==> src/rtl/demux4_feeder_if.sv <==
// Sample handshake and demux drive bundle for demux4_feeder.
// Master is the upstream producer/observer; slave is the feeder itself.
interface demux4_feeder_if #(
    parameter int DEPTH = 4
);
    logic                     s_valid;
    logic                     s_ready;
    logic [1:0]               s_chan;
    logic                     s_data;
    logic [1:0]               dmx_sel;
    logic                     dmx_data;
    logic                     dmx_active;
    logic [$clog2(DEPTH):0]   level;

    modport master (
        output s_valid, s_chan, s_data,
        input  s_ready, dmx_sel, dmx_data, dmx_active, level
    );

    modport slave (
        input  s_valid, s_chan, s_data,
        output s_ready, dmx_sel, dmx_data, dmx_active, level
    );
endinterface

==> src/rtl/demux4_feeder.sv <==
// Buffers (channel, bit) samples in a small FIFO and replays each one onto the
// demux sel/in0 inputs for HOLD_CYCLES cycles, back-to-back while samples wait.
module demux4_feeder #(
    parameter int DEPTH       = 4,
    parameter int HOLD_CYCLES = 2,
    parameter int CW          = 8
) (
    input  logic            clk,
    input  logic            rst_n,
    input  logic            flush,
    demux4_feeder_if.slave  bus
);
    localparam int AW = $clog2(DEPTH);
    localparam int LW = AW + 1;

    typedef enum logic [0:0] {
        IDLE = 1'b0,
        HOLD = 1'b1
    } state_t;

    state_t           state_r;
    logic [2:0]       mem_r [DEPTH];
    logic [AW-1:0]    wr_ptr_r;
    logic [AW-1:0]    rd_ptr_r;
    logic [LW-1:0]    level_r;
    logic [CW-1:0]    cnt_r;
    logic [1:0]       sel_r;
    logic             data_r;
    logic             active_r;

    logic             full_s;
    logic             push_s;
    logic             pop_s;
    logic [2:0]       head_s;

    // Handshake qualification and pop decision (a pop only ever coincides with a load)
    always_comb begin
        full_s = (level_r == LW'(DEPTH));
        push_s = bus.s_valid && !full_s;
        head_s = mem_r[rd_ptr_r];
        pop_s  = 1'b0;
        case (state_r)
            IDLE:    pop_s = (level_r != {LW{1'b0}});
            HOLD:    pop_s = (level_r != {LW{1'b0}}) && (cnt_r == {CW{1'b0}});
            default: pop_s = 1'b0;
        endcase
    end

    // FIFO storage, pointers and occupancy; flush drops everything including a same-edge push
    always_ff @(posedge clk or negedge rst_n) begin
        if (!rst_n) begin
            for (int i = 0; i < DEPTH; i++) begin
                mem_r[i] <= 3'b000;
            end
            wr_ptr_r <= {AW{1'b0}};
            rd_ptr_r <= {AW{1'b0}};
            level_r  <= {LW{1'b0}};
        end else if (flush) begin
            wr_ptr_r <= {AW{1'b0}};
            rd_ptr_r <= {AW{1'b0}};
            level_r  <= {LW{1'b0}};
        end else begin
            if (push_s) begin
                mem_r[wr_ptr_r] <= {bus.s_chan, bus.s_data};
                wr_ptr_r        <= wr_ptr_r + AW'(1);
            end
            if (pop_s) begin
                rd_ptr_r <= rd_ptr_r + AW'(1);
            end
            case ({push_s, pop_s})
                2'b10:   level_r <= level_r + LW'(1);
                2'b01:   level_r <= level_r - LW'(1);
                default: level_r <= level_r;
            endcase
        end
    end

    // Presentation FSM: loads a sample, holds it, chains the next one without a gap
    always_ff @(posedge clk or negedge rst_n) begin
        if (!rst_n) begin
            state_r  <= IDLE;
            cnt_r    <= {CW{1'b0}};
            sel_r    <= 2'b00;
            data_r   <= 1'b0;
            active_r <= 1'b0;
        end else if (flush) begin
            // sel is deliberately held so the demux routing does not glitch
            state_r  <= IDLE;
            cnt_r    <= {CW{1'b0}};
            data_r   <= 1'b0;
            active_r <= 1'b0;
        end else begin
            case (state_r)
                IDLE: begin
                    if (pop_s) begin
                        sel_r    <= head_s[2:1];
                        data_r   <= head_s[0];
                        active_r <= 1'b1;
                        cnt_r    <= CW'(HOLD_CYCLES - 1);
                        state_r  <= HOLD;
                    end
                end
                HOLD: begin
                    if (cnt_r != {CW{1'b0}}) begin
                        cnt_r <= cnt_r - CW'(1);
                    end else if (pop_s) begin
                        sel_r    <= head_s[2:1];
                        data_r   <= head_s[0];
                        active_r <= 1'b1;
                        cnt_r    <= CW'(HOLD_CYCLES - 1);
                    end else begin
                        data_r   <= 1'b0;
                        active_r <= 1'b0;
                        state_r  <= IDLE;
                    end
                end
                default: begin
                    state_r  <= IDLE;
                    cnt_r    <= {CW{1'b0}};
                    data_r   <= 1'b0;
                    active_r <= 1'b0;
                end
            endcase
        end
    end

    assign bus.s_ready    = !full_s;
    assign bus.level      = level_r;
    assign bus.dmx_sel    = sel_r;
    assign bus.dmx_data   = data_r;
    assign bus.dmx_active = active_r;

endmodule

==> src/flat_wrapper.sv <==
// flat-port wrapper written by rule: the top's interface ports become plain ports
module demux4_feeder_flat 
#(
    parameter int DEPTH       = 4,
    parameter int HOLD_CYCLES = 2,
    parameter int CW          = 8
)
  (clk, rst_n, flush, bus_s_valid, bus_s_chan, bus_s_data, bus_s_ready, bus_dmx_sel, bus_dmx_data, bus_dmx_active, bus_level);
  demux4_feeder_if #(.DEPTH(DEPTH)) bus_i ();
  input  logic clk;
  input  logic rst_n;
  input  logic flush;
  input wire logic [$bits(bus_i.s_valid)-1:0] bus_s_valid;
  input wire logic [$bits(bus_i.s_chan)-1:0] bus_s_chan;
  input wire logic [$bits(bus_i.s_data)-1:0] bus_s_data;
  output wire logic [$bits(bus_i.s_ready)-1:0] bus_s_ready;
  output wire logic [$bits(bus_i.dmx_sel)-1:0] bus_dmx_sel;
  output wire logic [$bits(bus_i.dmx_data)-1:0] bus_dmx_data;
  output wire logic [$bits(bus_i.dmx_active)-1:0] bus_dmx_active;
  output wire logic [$bits(bus_i.level)-1:0] bus_level;
  assign bus_i.s_valid = bus_s_valid;
  assign bus_i.s_chan = bus_s_chan;
  assign bus_i.s_data = bus_s_data;
  assign bus_s_ready = bus_i.s_ready;
  assign bus_dmx_sel = bus_i.dmx_sel;
  assign bus_dmx_data = bus_i.dmx_data;
  assign bus_dmx_active = bus_i.dmx_active;
  assign bus_level = bus_i.level;
  demux4_feeder #(.DEPTH(DEPTH), .HOLD_CYCLES(HOLD_CYCLES), .CW(CW)) u_core (.clk(clk), .rst_n(rst_n), .flush(flush), .bus(bus_i));
endmodule
==> config.mk <==
export PLATFORM = ihp-sg13g2
export DESIGN_NAME = demux4_feeder_flat
export DESIGN_NICKNAME = d
export VERILOG_FILES = /design/src/rtl/demux4_feeder_if.sv /design/src/rtl/demux4_feeder.sv /design/src/flat_wrapper.sv
export SDC_FILE = /design/constraint.sdc
export NUM_CORES = 1
export LEC_CHECK = 0
export ABC_CLOCK_PERIOD_IN_PS = 3450
export BUFFER_PORTS_ARGS = -buffer_cell sg13g2_buf_2
export CAP_MARGIN = 20
export CORE_AREA = 20 20 111 114
export DETAILED_ROUTE_END_ITERATION = 16
export DIE_AREA = 0 0 131 134
export GPL_ROUTABILITY_DRIVEN = 0
export SETUP_SLACK_MARGIN = 0.1
export SYNTH_ARGS = -nofsm -noshare
export SYNTH_HDL_FRONTEND = slang
export SYNTH_SLANG_ARGS = --single-unit
==> constraint.sdc <==
create_clock -name clk -period 3.45 [get_ports clk]
set_clock_uncertainty 0.05 [all_clocks]
set_input_delay 0.5175 -clock clk [delete_from_list [all_inputs] [get_ports clk]]
set_output_delay 0.5175 -clock clk [all_outputs]
set_load 0.005 [all_outputs]
==> impl_metrics.env, run 1 <==
export IMPL_tightest_slew_ns=0.405
export IMPL_ys_seq_elements=32
export IMPL_areaGrowthSynthToFinish_pct=9.88
export IMPL_diodes=0
export IMPL_reg2reg_slack_ns=1.97
export IMPL_r2r_cells=7
export IMPL_path_max_fanout=8
export IMPL_grt_pass1_vias=1127
export IMPL_r2r_start="u_core.cnt_r[0]$_DFF_PN0_"
export IMPL_cp_common_cell="buf_1"
export IMPL_max_freq_mhz=677
export IMPL_hpwl_um=3420
export IMPL_final_period_utilization_pct=42.8
export IMPL_slowest_stage="nor4_2"
export IMPL_die_area_um2=17600
export IMPL_die_h_um=134
export IMPL_insertion_delay_ns=0.22
export IMPL_min_path_cells=2
export IMPL_ctsHtreeMaxLevel=3
export IMPL_cts_buffers=9
export IMPL_hold_path_end="u_core.cnt_r[7]$_DFF_PN0_"
export IMPL_finalHoldViolCount=0
export IMPL_cp_data_required_time_ns=3.50
export IMPL_nWellTaps=0
export IMPL_layoutNonFillerInstCount=165
export IMPL_post_route_cells_drive_above_1_share_pct=17.0
export IMPL_setup_viol=0
export IMPL_startpoint="u_core.cnt_r[0]$_DFF_PN0_"
export IMPL_grt_max_degree=9
export IMPL_ctsLongestPathBuffers=2
export IMPL_grt_overflow_total=0
export IMPL_yosysSeqAreaShare_pct=55.8
export IMPL_wl_per_cell_um=26.8
export IMPL_p_per_area_nw_per_um2=357
export IMPL_drv_fanout=0
export IMPL_syn_nets=145
export IMPL_drt_wl_total_um=4420
export IMPL_num_vias=1060
export IMPL_postCtsSetupRepairBufs=0
export IMPL_yosys_warnings=1
export IMPL_max_slew_margin_rel_pct=83.9
export IMPL_drt_pre_antenna_iters=4
export IMPL_ant_nets=0
export IMPL_grt_setup_unrepaired="false"
export IMPL_hold_buffers=0
export IMPL_worstSetupStartpointType="flip-flop"
export IMPL_fp_dieW_um=131
export IMPL_hp_start="u_core.cnt_r[7]$_DFF_PN0_"
export IMPL_final_max_slew_violation_count=0
export IMPL_synth_avg_cell_area_um2=20.4
export IMPL_post_cts_resize_count=0
export IMPL_status="complete, no violations"
export IMPL_port_buffers=14
export IMPL_cts_root_buf="buf_4"
export IMPL_cpPeakStageDelay_ns=0.27
export IMPL_synth_cell_type_count=31
export IMPL_grt_pass1_wl_um=7110
export IMPL_first_iter_violations=55
export IMPL_setup_tns_ns=0
export IMPL_post_route_drc_count=0
export IMPL_row_count=24
export IMPL_max_vdd_ir_drop_uv=2860
export IMPL_ios=15
export IMPL_maxCapViolCount=0
export IMPL_final_nets=174
export IMPL_path_clk_slew_ns=0.04
export IMPL_synth_ff_type="dfrbpq_1"
export IMPL_cts_sinks=32
export IMPL_cp_end_kind="flip-flop"
export IMPL_crit_type="reg2reg"
export IMPL_r2r_end="u_core.bus.level[1]$_DFFE_PN0P_"
export IMPL_fin_crit_ns=1.48
export IMPL_viasPerCell=6.42
export IMPL_core_um2=8230
export IMPL_track_usage_pct=3.71
export IMPL_cp_arrival_ns=1.52
export IMPL_hp_class="reg2reg"
export IMPL_syn_inst=138
export IMPL_synth_area_um2=2810
export IMPL_cp_cell_sequence="nor4_2, a21oi_2, buf_1, buf_1, nor4_1, a21o_1, nor3_1"
export IMPL_place_inst=156
export IMPL_antenna_found_initial=0
export IMPL_initial_core_util_pct=34.1
export IMPL_cts_tree="built"
export IMPL_leakage_nw=335
final cells by class:
cell class	count	area, um^2
clock buffer	9	131
fill	516	5140
inverter	7	38.1
multi-input combinational	94	1160
sequential	32	1570
timing repair buffer	23	192
state kept, by name, indices dropped and copies added, names as in the netlist:
name,flops
u_core.bus.dmx_active,1
u_core.bus.dmx_data,1
u_core.rd_ptr_r,2
u_core.state_r,1
u_core.cnt_r,8
u_core.mem_r,12
u_core.bus.level,3
u_core.bus.dmx_sel,2
u_core.wr_ptr_r,2
cells in the mapped netlist, types with 3 or more instances:
cell / number / share of area (%)
mux4_1: 3 / 4.1
a21oi_1: 4 / 1.3
nor4_1: 7 / 2.7
xnor2_1: 7 / 3.6
and2_1: 3 / 0.97
inv_1: 7 / 1.4
nor2_1: 18 / 4.7
mux2_1: 14 / 9.0
o21ai_1: 6 / 1.9
nor3_1: 6 / 1.9
buf_1: 3 / 0.78
dfrbpq_1: 32 / 56
a22oi_1: 5 / 1.9
cell usage in the layout, fill, tap and decap left out, drive strengths merged:
cell,n
a21o,2
a21oi,5
a221oi,1
a22oi,5
and2,3
and3,1
buf,32
dfrbpq,32
inv,7
mux2,14
mux4,3
nand2,2
nand2b,2
nand4,1
nor2,19
nor2b,2
nor3,7
nor4,8
o21ai,6
or2,2
or3,1
or4,1
xnor2,7
xor2,2
per-stage QoR:
step	hold WS, ns	cell area [um^2]	utilization, %	setup slack, ns	power, mW
CTS	0.246	3090	37.5	1.96	1.11
floorplan	0.217	2810	-	2.15	0.860
finish	0.244	3090	37.5	1.97	1.10
global route	0.264	3090	37.5	1.84	1.15
global placement	0.238	2960	35.9	1.96	0.919
detailed placement	0.235	2960	35.9	1.89	0.932
critical path, delay by kind of cell, from the launching register on:
kind / cells / cell delay [ns]
simple gates: 3 / 0.45
buf+inv: 2 / 0.32
compound gates: 2 / 0.30
flops: 1 / 0.23
logic make-up (layout without fill, tap and decap cells):
family | count (synthesis) | count (layout) | synth area share [%]
compound gates | 19 | 19 | 7.10
xor+xnor | 9 | 9 | 4.65
buf+inv | 12 | 39 | 2.97
flops | 32 | 32 | 55.8
mux | 17 | 17 | 13.1
simple gates | 49 | 49 | 16.3
power breakdown:
| part | switching [mW] | internal, mW | total (mW) |
|---|---|---|---|
| combinational | 0.113 | 0.136 | 0.249 |
| sequential | 0.0536 | 0.623 | 0.676 |
| clock | 0.0809 | 0.0951 | 0.176 |
| total | 0.248 | 0.854 | 1.10 |
layer usage:
| layer | share of wire (%) | wire length, um | vias up | GRT usage [%] |
|---|---|---|---|---|
| Metal1 | - | - | 577 | - |
| Metal2 | 59 | 2600 | 469 | 9.97 |
| Metal3 | 40 | 1770 | 14 | 5.51 |
| Metal4 | 1.2 | 55 | 0 | 0 |
| Metal5 | 0 | 0 | - | 0 |
how the worst max path moves through the flow:
stage | slack [ns] | to | cells after the start
after CTS | 1.96 | u_core.bus.level[1]$_DFFE_PN0P_ | 7
after global routing | 1.84 | u_core.bus.level[1]$_DFFE_PN0P_ | 7
after floorplan | 2.15 | u_core.mem_r[6]$_DFFE_PN0P_ | 4
final | 1.97 | u_core.bus.level[1]$_DFFE_PN0P_ | 7
after detailed placement | 1.89 | u_core.mem_r[7]$_DFFE_PN0P_ | 4
after global placement | 1.96 | u_core.mem_r[8]$_DFFE_PN0P_ | 4
(Power assumes the default switching activity.)
==> inputs of run 2 (changes only) <==
Settings changed: ABC_CLOCK_PERIOD_IN_PS 3450 to 1500.
Clock period 3.45 ns to 1.5 ns, I/O delays scaled along.
==> run 2 against run 1 <==
Against the previous run: non-clock buffer count rose by 2; critical path depth decreased by 1; largest power group unchanged; count of clock-buffer cells in the layout did not move; critical path type unchanged; sequential power rose by 130%; clock power up 130%.
==> impl_metrics.env, run 2 (synthesis results as in run 1) <==
export IMPL_antenna_found_initial=0
export IMPL_areaGrowthSynthToFinish_pct=10.8
export IMPL_grt_overflow_total=0
export IMPL_crit_type="reg2reg"
export IMPL_leakage_nw=332
export IMPL_setup_viol=0
export IMPL_row_count=24
export IMPL_setup_tns_ns=0
export IMPL_cts_root_buf="buf_4"
export IMPL_finalHoldViolCount=0
export IMPL_final_max_slew_violation_count=0
export IMPL_path_max_fanout=7
export IMPL_max_vdd_ir_drop_uv=6970
export IMPL_port_buffers=14
export IMPL_ctsHtreeMaxLevel=3
export IMPL_die_area_um2=17600
export IMPL_fin_crit_ns=1.29
export IMPL_ctsLongestPathBuffers=2
export IMPL_cp_data_required_time_ns=1.55
export IMPL_max_freq_mhz=774
export IMPL_final_period_utilization_pct=86.1
export IMPL_ios=15
export IMPL_layout_common_cells="dfrbpq_1, nor2_1, mux2_1, buf_2, buf_1"
export IMPL_hp_class="in2reg"
export IMPL_largest_reg_flops=12
export IMPL_wl_metal2_um=2500
export IMPL_metal4_length_um=2
export IMPL_post_route_cells_drive_above_1_share_pct=17.4
export IMPL_hold_buffers=0
export IMPL_place_worst_setup_slack_ns=0.198
export IMPL_grt_pass1_wl_um=6970
export IMPL_path_clk_slew_ns=0.04
export IMPL_grt_max_degree=9
export IMPL_worstSetupStartpointType="flip-flop"
export IMPL_track_usage_pct=3.63
export IMPL_wl_per_cell_um=25.7
export IMPL_ant_nets=0
export IMPL_hpwl_um=3370
export IMPL_num_vias=1065
export IMPL_regMostFlops="u_core.mem_r"
export IMPL_fp_dieW_um=131
export IMPL_postCtsSetupRepairBufs=0
export IMPL_cts_buffers=9
export IMPL_cp_end_kind="flip-flop"
export IMPL_drt_pre_antenna_iters=3
export IMPL_status="complete, no violations"
export IMPL_final_common_cell="dfrbpq_1"
export IMPL_die_h_um=134
export IMPL_finalPower_mw=2.53
export IMPL_drv_fanout=0
export IMPL_drt_wl_total_um=4300
export IMPL_core_um2=8230
export IMPL_max_slew_margin_rel_pct=85.7
export IMPL_hold_ws_ns=0.137
export IMPL_nWellTaps=0
export IMPL_viasPerCell=6.38
export IMPL_insertion_delay_ns=0.21
export IMPL_p_per_area_nw_per_um2=813
export IMPL_setup_ws_ns=0.208
export IMPL_cts_sinks=32
export IMPL_cts_tree="built"
export IMPL_tightest_slew_ns=0.360
export IMPL_initial_core_util_pct=34.1
export IMPL_grt_pass1_vias=1144
export IMPL_final_nets=176
export IMPL_first_iter_violations=74
export IMPL_post_route_drc_count=0
export IMPL_metal3_length_um=1790
export IMPL_diodes=0
export IMPL_cp_arrival_ns=1.34
export IMPL_maxCapViolCount=0
export IMPL_grt_setup_unrepaired="false"
run 2: through the flow:
| stage | cell area [um^2] | utilization [%] | std cells |
|---|---|---|---|
| 6_report | 3110 | 37.8 | 167 |
| 5_1_grt | 3110 | 37.8 | 167 |
| 4_1_cts | 3100 | 37.7 | 167 |
| 3_5_place_dp | 2970 | 36.1 | 158 |
| 3_3_place_gp | 2970 | 36.1 | 158 |
| 2_1_floorplan | 2810 | - | 138 |
run 2: final cells by class:
| cell class | instances | area (um^2) |
|---|---|---|
| fillers | 525 | 5120 |
| flip-flops and latches | 32 | 1570 |
| clock buffers | 9 | 131 |
| repair buffers | 25 | 207 |
| multi-input cells | 94 | 1170 |
| inverters | 7 | 38.1 |
run 2: power by group:
part	switching (mW)	internal [mW]
clock network	0.186	0.219
logic	0.260	0.314
registers	0.119	1.43
run 2: worst max-delay path, stage by stage (launching register included):
cell and delay [ns]:
dfrbpq_1 0.23, nor4_2 0.25, a21oi_2 0.18, buf_1 0.16
nor4_1 0.15, a21o_1 0.11, nor3_1 0.04
run 2: routing by layer:
metal,part of all wire [%],up-vias,GRT usage [%]
Metal1,-,581,-
Metal2,58,482,9.72
Metal3,42,2,5.41
Metal4,0.047,0,0
Metal5,0,-,0
run 2: final timing paths:
path / cells past startpoint / slack, ns / from / end
max: 6 / 0.21 / u_core.cnt_r[0]$_DFF_PN0_ / u_core.bus.level[1]$_DFFE_PN0P_
min: 2 / 0.14 / flush / u_core.bus.level[0]$_DFFE_PN0P_
max reg2reg: 6 / 0.21 / u_core.cnt_r[0]$_DFF_PN0_ / u_core.bus.level[1]$_DFFE_PN0P_
min reg2reg: 2 / 0.25 / u_core.cnt_r[7]$_DFF_PN0_ / u_core.cnt_r[7]$_DFF_PN0_
max in group asynchronous: 2 / 0.92 / rst_n / u_core.mem_r[9]$_DFFE_PN0P_
min in group asynchronous: 1 / 0.18 / rst_n / u_core.mem_r[0]$_DFFE_PN0P_
run 2: repair_timing:
action,in CTS,in global routing
resized for setup,0,1
setup endpoints to repair,0,3
endpoints found under the hold margin,0,0
==> inputs of run 3 (changes only) <==
Settings changed: ABC_AREA from default to 1.
==> run 3 against run 2 <==
Against the previous run: non-clock buffer count increased by 9; register-to-register slack got worse by 0.06 ns; wire length rose by 7.7%; first-iteration DRC count shrank 45%; utilization is 1.5 points higher; die area stayed put; worst hold slack improved by 0.0025 ns; critical path type unchanged; largest cell class unchanged.
==> impl_metrics.env, run 3 <==
export IMPL_slowest_stage="dfrbpq_2"
export IMPL_ios=15
export IMPL_cp_common_cell="nand3_1"
export IMPL_hp_start="flush"
export IMPL_pwr_share_clk_pct=12.8
export IMPL_gr_usage_metal2_pct=11.0
export IMPL_layout_common_cells="nand2_1, dfrbpq_1, o21ai_1"
export IMPL_grt_busiest_layer="Metal2"
export IMPL_grt_pass1_wl_um=7390
export IMPL_ctsHtreeMaxLevel=3
export IMPL_drt_wl_total_um=4630
export IMPL_p_per_area_nw_per_um2=984
export IMPL_setup_viol=0
export IMPL_row_count=24
export IMPL_final_period_utilization_pct=90.1
export IMPL_pwr_share_seq_pct=55.2
export IMPL_final_max_slew_violation_count=0
export IMPL_cts_buffers=9
export IMPL_synth_ff_type="dfrbpq_1"
export IMPL_p_comb_share_pct=32.0
export IMPL_max_freq_mhz=740
export IMPL_yosysTopAreaCell="dfrbpq_1"
export IMPL_insertion_delay_ns=0.22
export IMPL_hold_buffers=0
export IMPL_cpPeakStageDelay_ns=0.19
export IMPL_die_area_um2=17600
export IMPL_use_metal3_pct=5.55
export IMPL_num_vias=1287
export IMPL_grt_pass1_vias=1263
export IMPL_synth_top_cells_by_count="nand2_1, dfrbpq_1, o21ai_1"
export IMPL_drv_fanout=0
export IMPL_ant_nets=0
export IMPL_synth_cell_type_count=19
export IMPL_worstSetupStartpointType="flip-flop"
export IMPL_cp_end_kind="flip-flop"
export IMPL_areaGrowthSynthToFinish_pct=15.3
export IMPL_setup_tns_ns=0
export IMPL_path_clk_slew_ns=0.04
export IMPL_first_iter_violations=41
export IMPL_cts_sinks=32
export IMPL_sw_frac_of_total_pct=28.5
export IMPL_viasPerCell=5.75
export IMPL_yosys_warnings=1
export IMPL_syn_nets=190
export IMPL_hold_ws_ns=0.140
export IMPL_crit_type="reg2reg"
export IMPL_ys_seq_elements=32
export IMPL_drt_pre_antenna_iters=4
export IMPL_grtUsagemetal4_pct=0
export IMPL_synth_most_common_cell="nand2_1"
export IMPL_leakage_nw=323
export IMPL_cts_tree="built"
export IMPL_regMostFlops="u_core.mem_r"
export IMPL_grt_overflow_total=0
export IMPL_cts_root_buf="buf_4"
export IMPL_maxCapViolCount=0
export IMPL_cp_arrival_ns=1.40
export IMPL_max_slew_margin_rel_pct=90.9
export IMPL_fin_crit_ns=1.35
export IMPL_final_nets=233
export IMPL_grt_setup_unrepaired="true"
export IMPL_cp_cell_sequence="nor2_2, nand3_1, nor3_2, nand3_1, nand2_2, buf_1, nand3_1, buf_4, nand2_2, nor2_1, nor3_2"
export IMPL_core_um2=8230
export IMPL_antenna_found_initial=0
export IMPL_synth_area_leaders="dfrbpq_1, nand2_1, o21ai_1"
export IMPL_synth_top_area_share_pct=55.9
export IMPL_largest_reg_flops=12
export IMPL_wl_per_cell_um=20.7
export IMPL_internal_power_mw=2.28
export IMPL_ctsLongestPathBuffers=2
export IMPL_diodes=0
export IMPL_syn_inst=183
export IMPL_hp_class="in2reg"
export IMPL_nWellTaps=0
export IMPL_startpoint="u_core.cnt_r[0]$_DFF_PN0_"
export IMPL_die_h_um=134
export IMPL_status="complete, no violations"
export IMPL_initial_core_util_pct=34.1
export IMPL_path_max_fanout=6
export IMPL_power_switching_mw=0.907
export IMPL_cp_data_required_time_ns=1.54
export IMPL_synth_area_um2=2810
export IMPL_port_buffers=14
export IMPL_final_common_cell="nand2_1"
export IMPL_max_vdd_ir_drop_uv=5130
export IMPL_synth_avg_cell_area_um2=15.3
export IMPL_hpwl_um=3350
export IMPL_post_route_drc_count=0
export IMPL_grt_max_degree=9
export IMPL_r2r_start="u_core.cnt_r[0]$_DFF_PN0_"
export IMPL_fp_dieW_um=131
export IMPL_tightest_slew_ns=0.227
export IMPL_yosysSeqAreaShare_pct=55.9
export IMPL_finalHoldViolCount=0
export IMPL_post_route_cells_drive_above_1_share_pct=17.0
export IMPL_track_usage_pct=3.94
[run 3: cell types whose count changed in the layout (fill, tap and decap cells not counted), moves of 3 or more]
cell / previous run / this run
nand3_1: 0 / 7
mux4_1: 3 / 0
nor4_1: 6 / 0
o21ai_1: 6 / 26
xnor2_1: 7 / 0
buf_1: 11 / 18
mux2_1: 14 / 0
nor3_1: 6 / 2
a21oi_1: 4 / 11
nor2_1: 18 / 13
nand2_1: 2 / 39
nand2_2: 0 / 3
inv_1: 7 / 23
[run 3: final cells by class]
type	instances	area [um^2]
Multi-Input combinational cell	125	1110
Fill cell	530	5000
Sequential cell	32	1570
Timing Repair Buffer	34	287
Inverter	24	136
Clock buffer	9	131
[run 3: worst paths after layout]
kind	slack [ns]	cells past startpoint	to
setup / recovery	0.15	11	u_core.bus.level[0]$_DFFE_PN0P_
hold / removal	0.14	2	u_core.bus.level[1]$_DFFE_PN0P_
setup reg to reg	0.15	11	u_core.bus.level[0]$_DFFE_PN0P_
hold reg to reg	0.23	2	u_core.cnt_r[7]$_DFF_PN0_
max in group asynchronous	0.92	2	u_core.cnt_r[6]$_DFF_PN0_
min in group asynchronous	0.19	1	u_core.bus.dmx_active$_DFFE_PN0P_
[run 3: logic make-up (layout without fill, tap and decap cells)]
family          after synthesis  in the layout  synth area share (%)
simple gates                 78             78                  22.9
buf+inv                      26             67                  5.17
compound gates               47             47                  16.0
flops                        32             32                  55.9
[run 3: repair_timing]
item | in CTS | in global routing
setup endpoints to repair | 0 | 10
gates resized for setup | 0 | 7
endpoints found under the hold margin | 0 | 0
setup buffers | 0 | 11
[run 3: power by group through the flow]
stage	combinational [mW]	clock (mW)	sequential, mW
after detailed placement	0.891	0	1.77
after floorplan	0.651	0	1.73
after global placement	0.877	0	1.77
after global routing	1.13	0.461	1.79
after CTS	0.898	0.425	1.76
final	1.02	0.408	1.76
[run 3: through the flow]
step                power (mW)  cells  area, um^2  setup slack, ns  utilization, %
floorplan                 2.38    183        2810            0.241               -
global placement          2.65    204        2980            0.198            36.3
detailed placement        2.66    204        2980            0.149            36.3
CTS                       3.08    213        3120            0.138            37.9
global route              3.38    224        3240           0.0535            39.3
finish                    3.18    224        3240            0.148            39.3
[run 3: metal layers]
metal	wire [um]	part of all wire, %
Metal3	1850	40
Metal2	2660	57
Metal5	0	0
Metal4	112	2.4
[run 3: worst max-delay path, delay by kind of cell (launching register included)]
kind	cells	cell delay [ns]
AND/OR/NAND/NOR	9	0.81
flip-flops	1	0.19
buffers and inverters	2	0.18
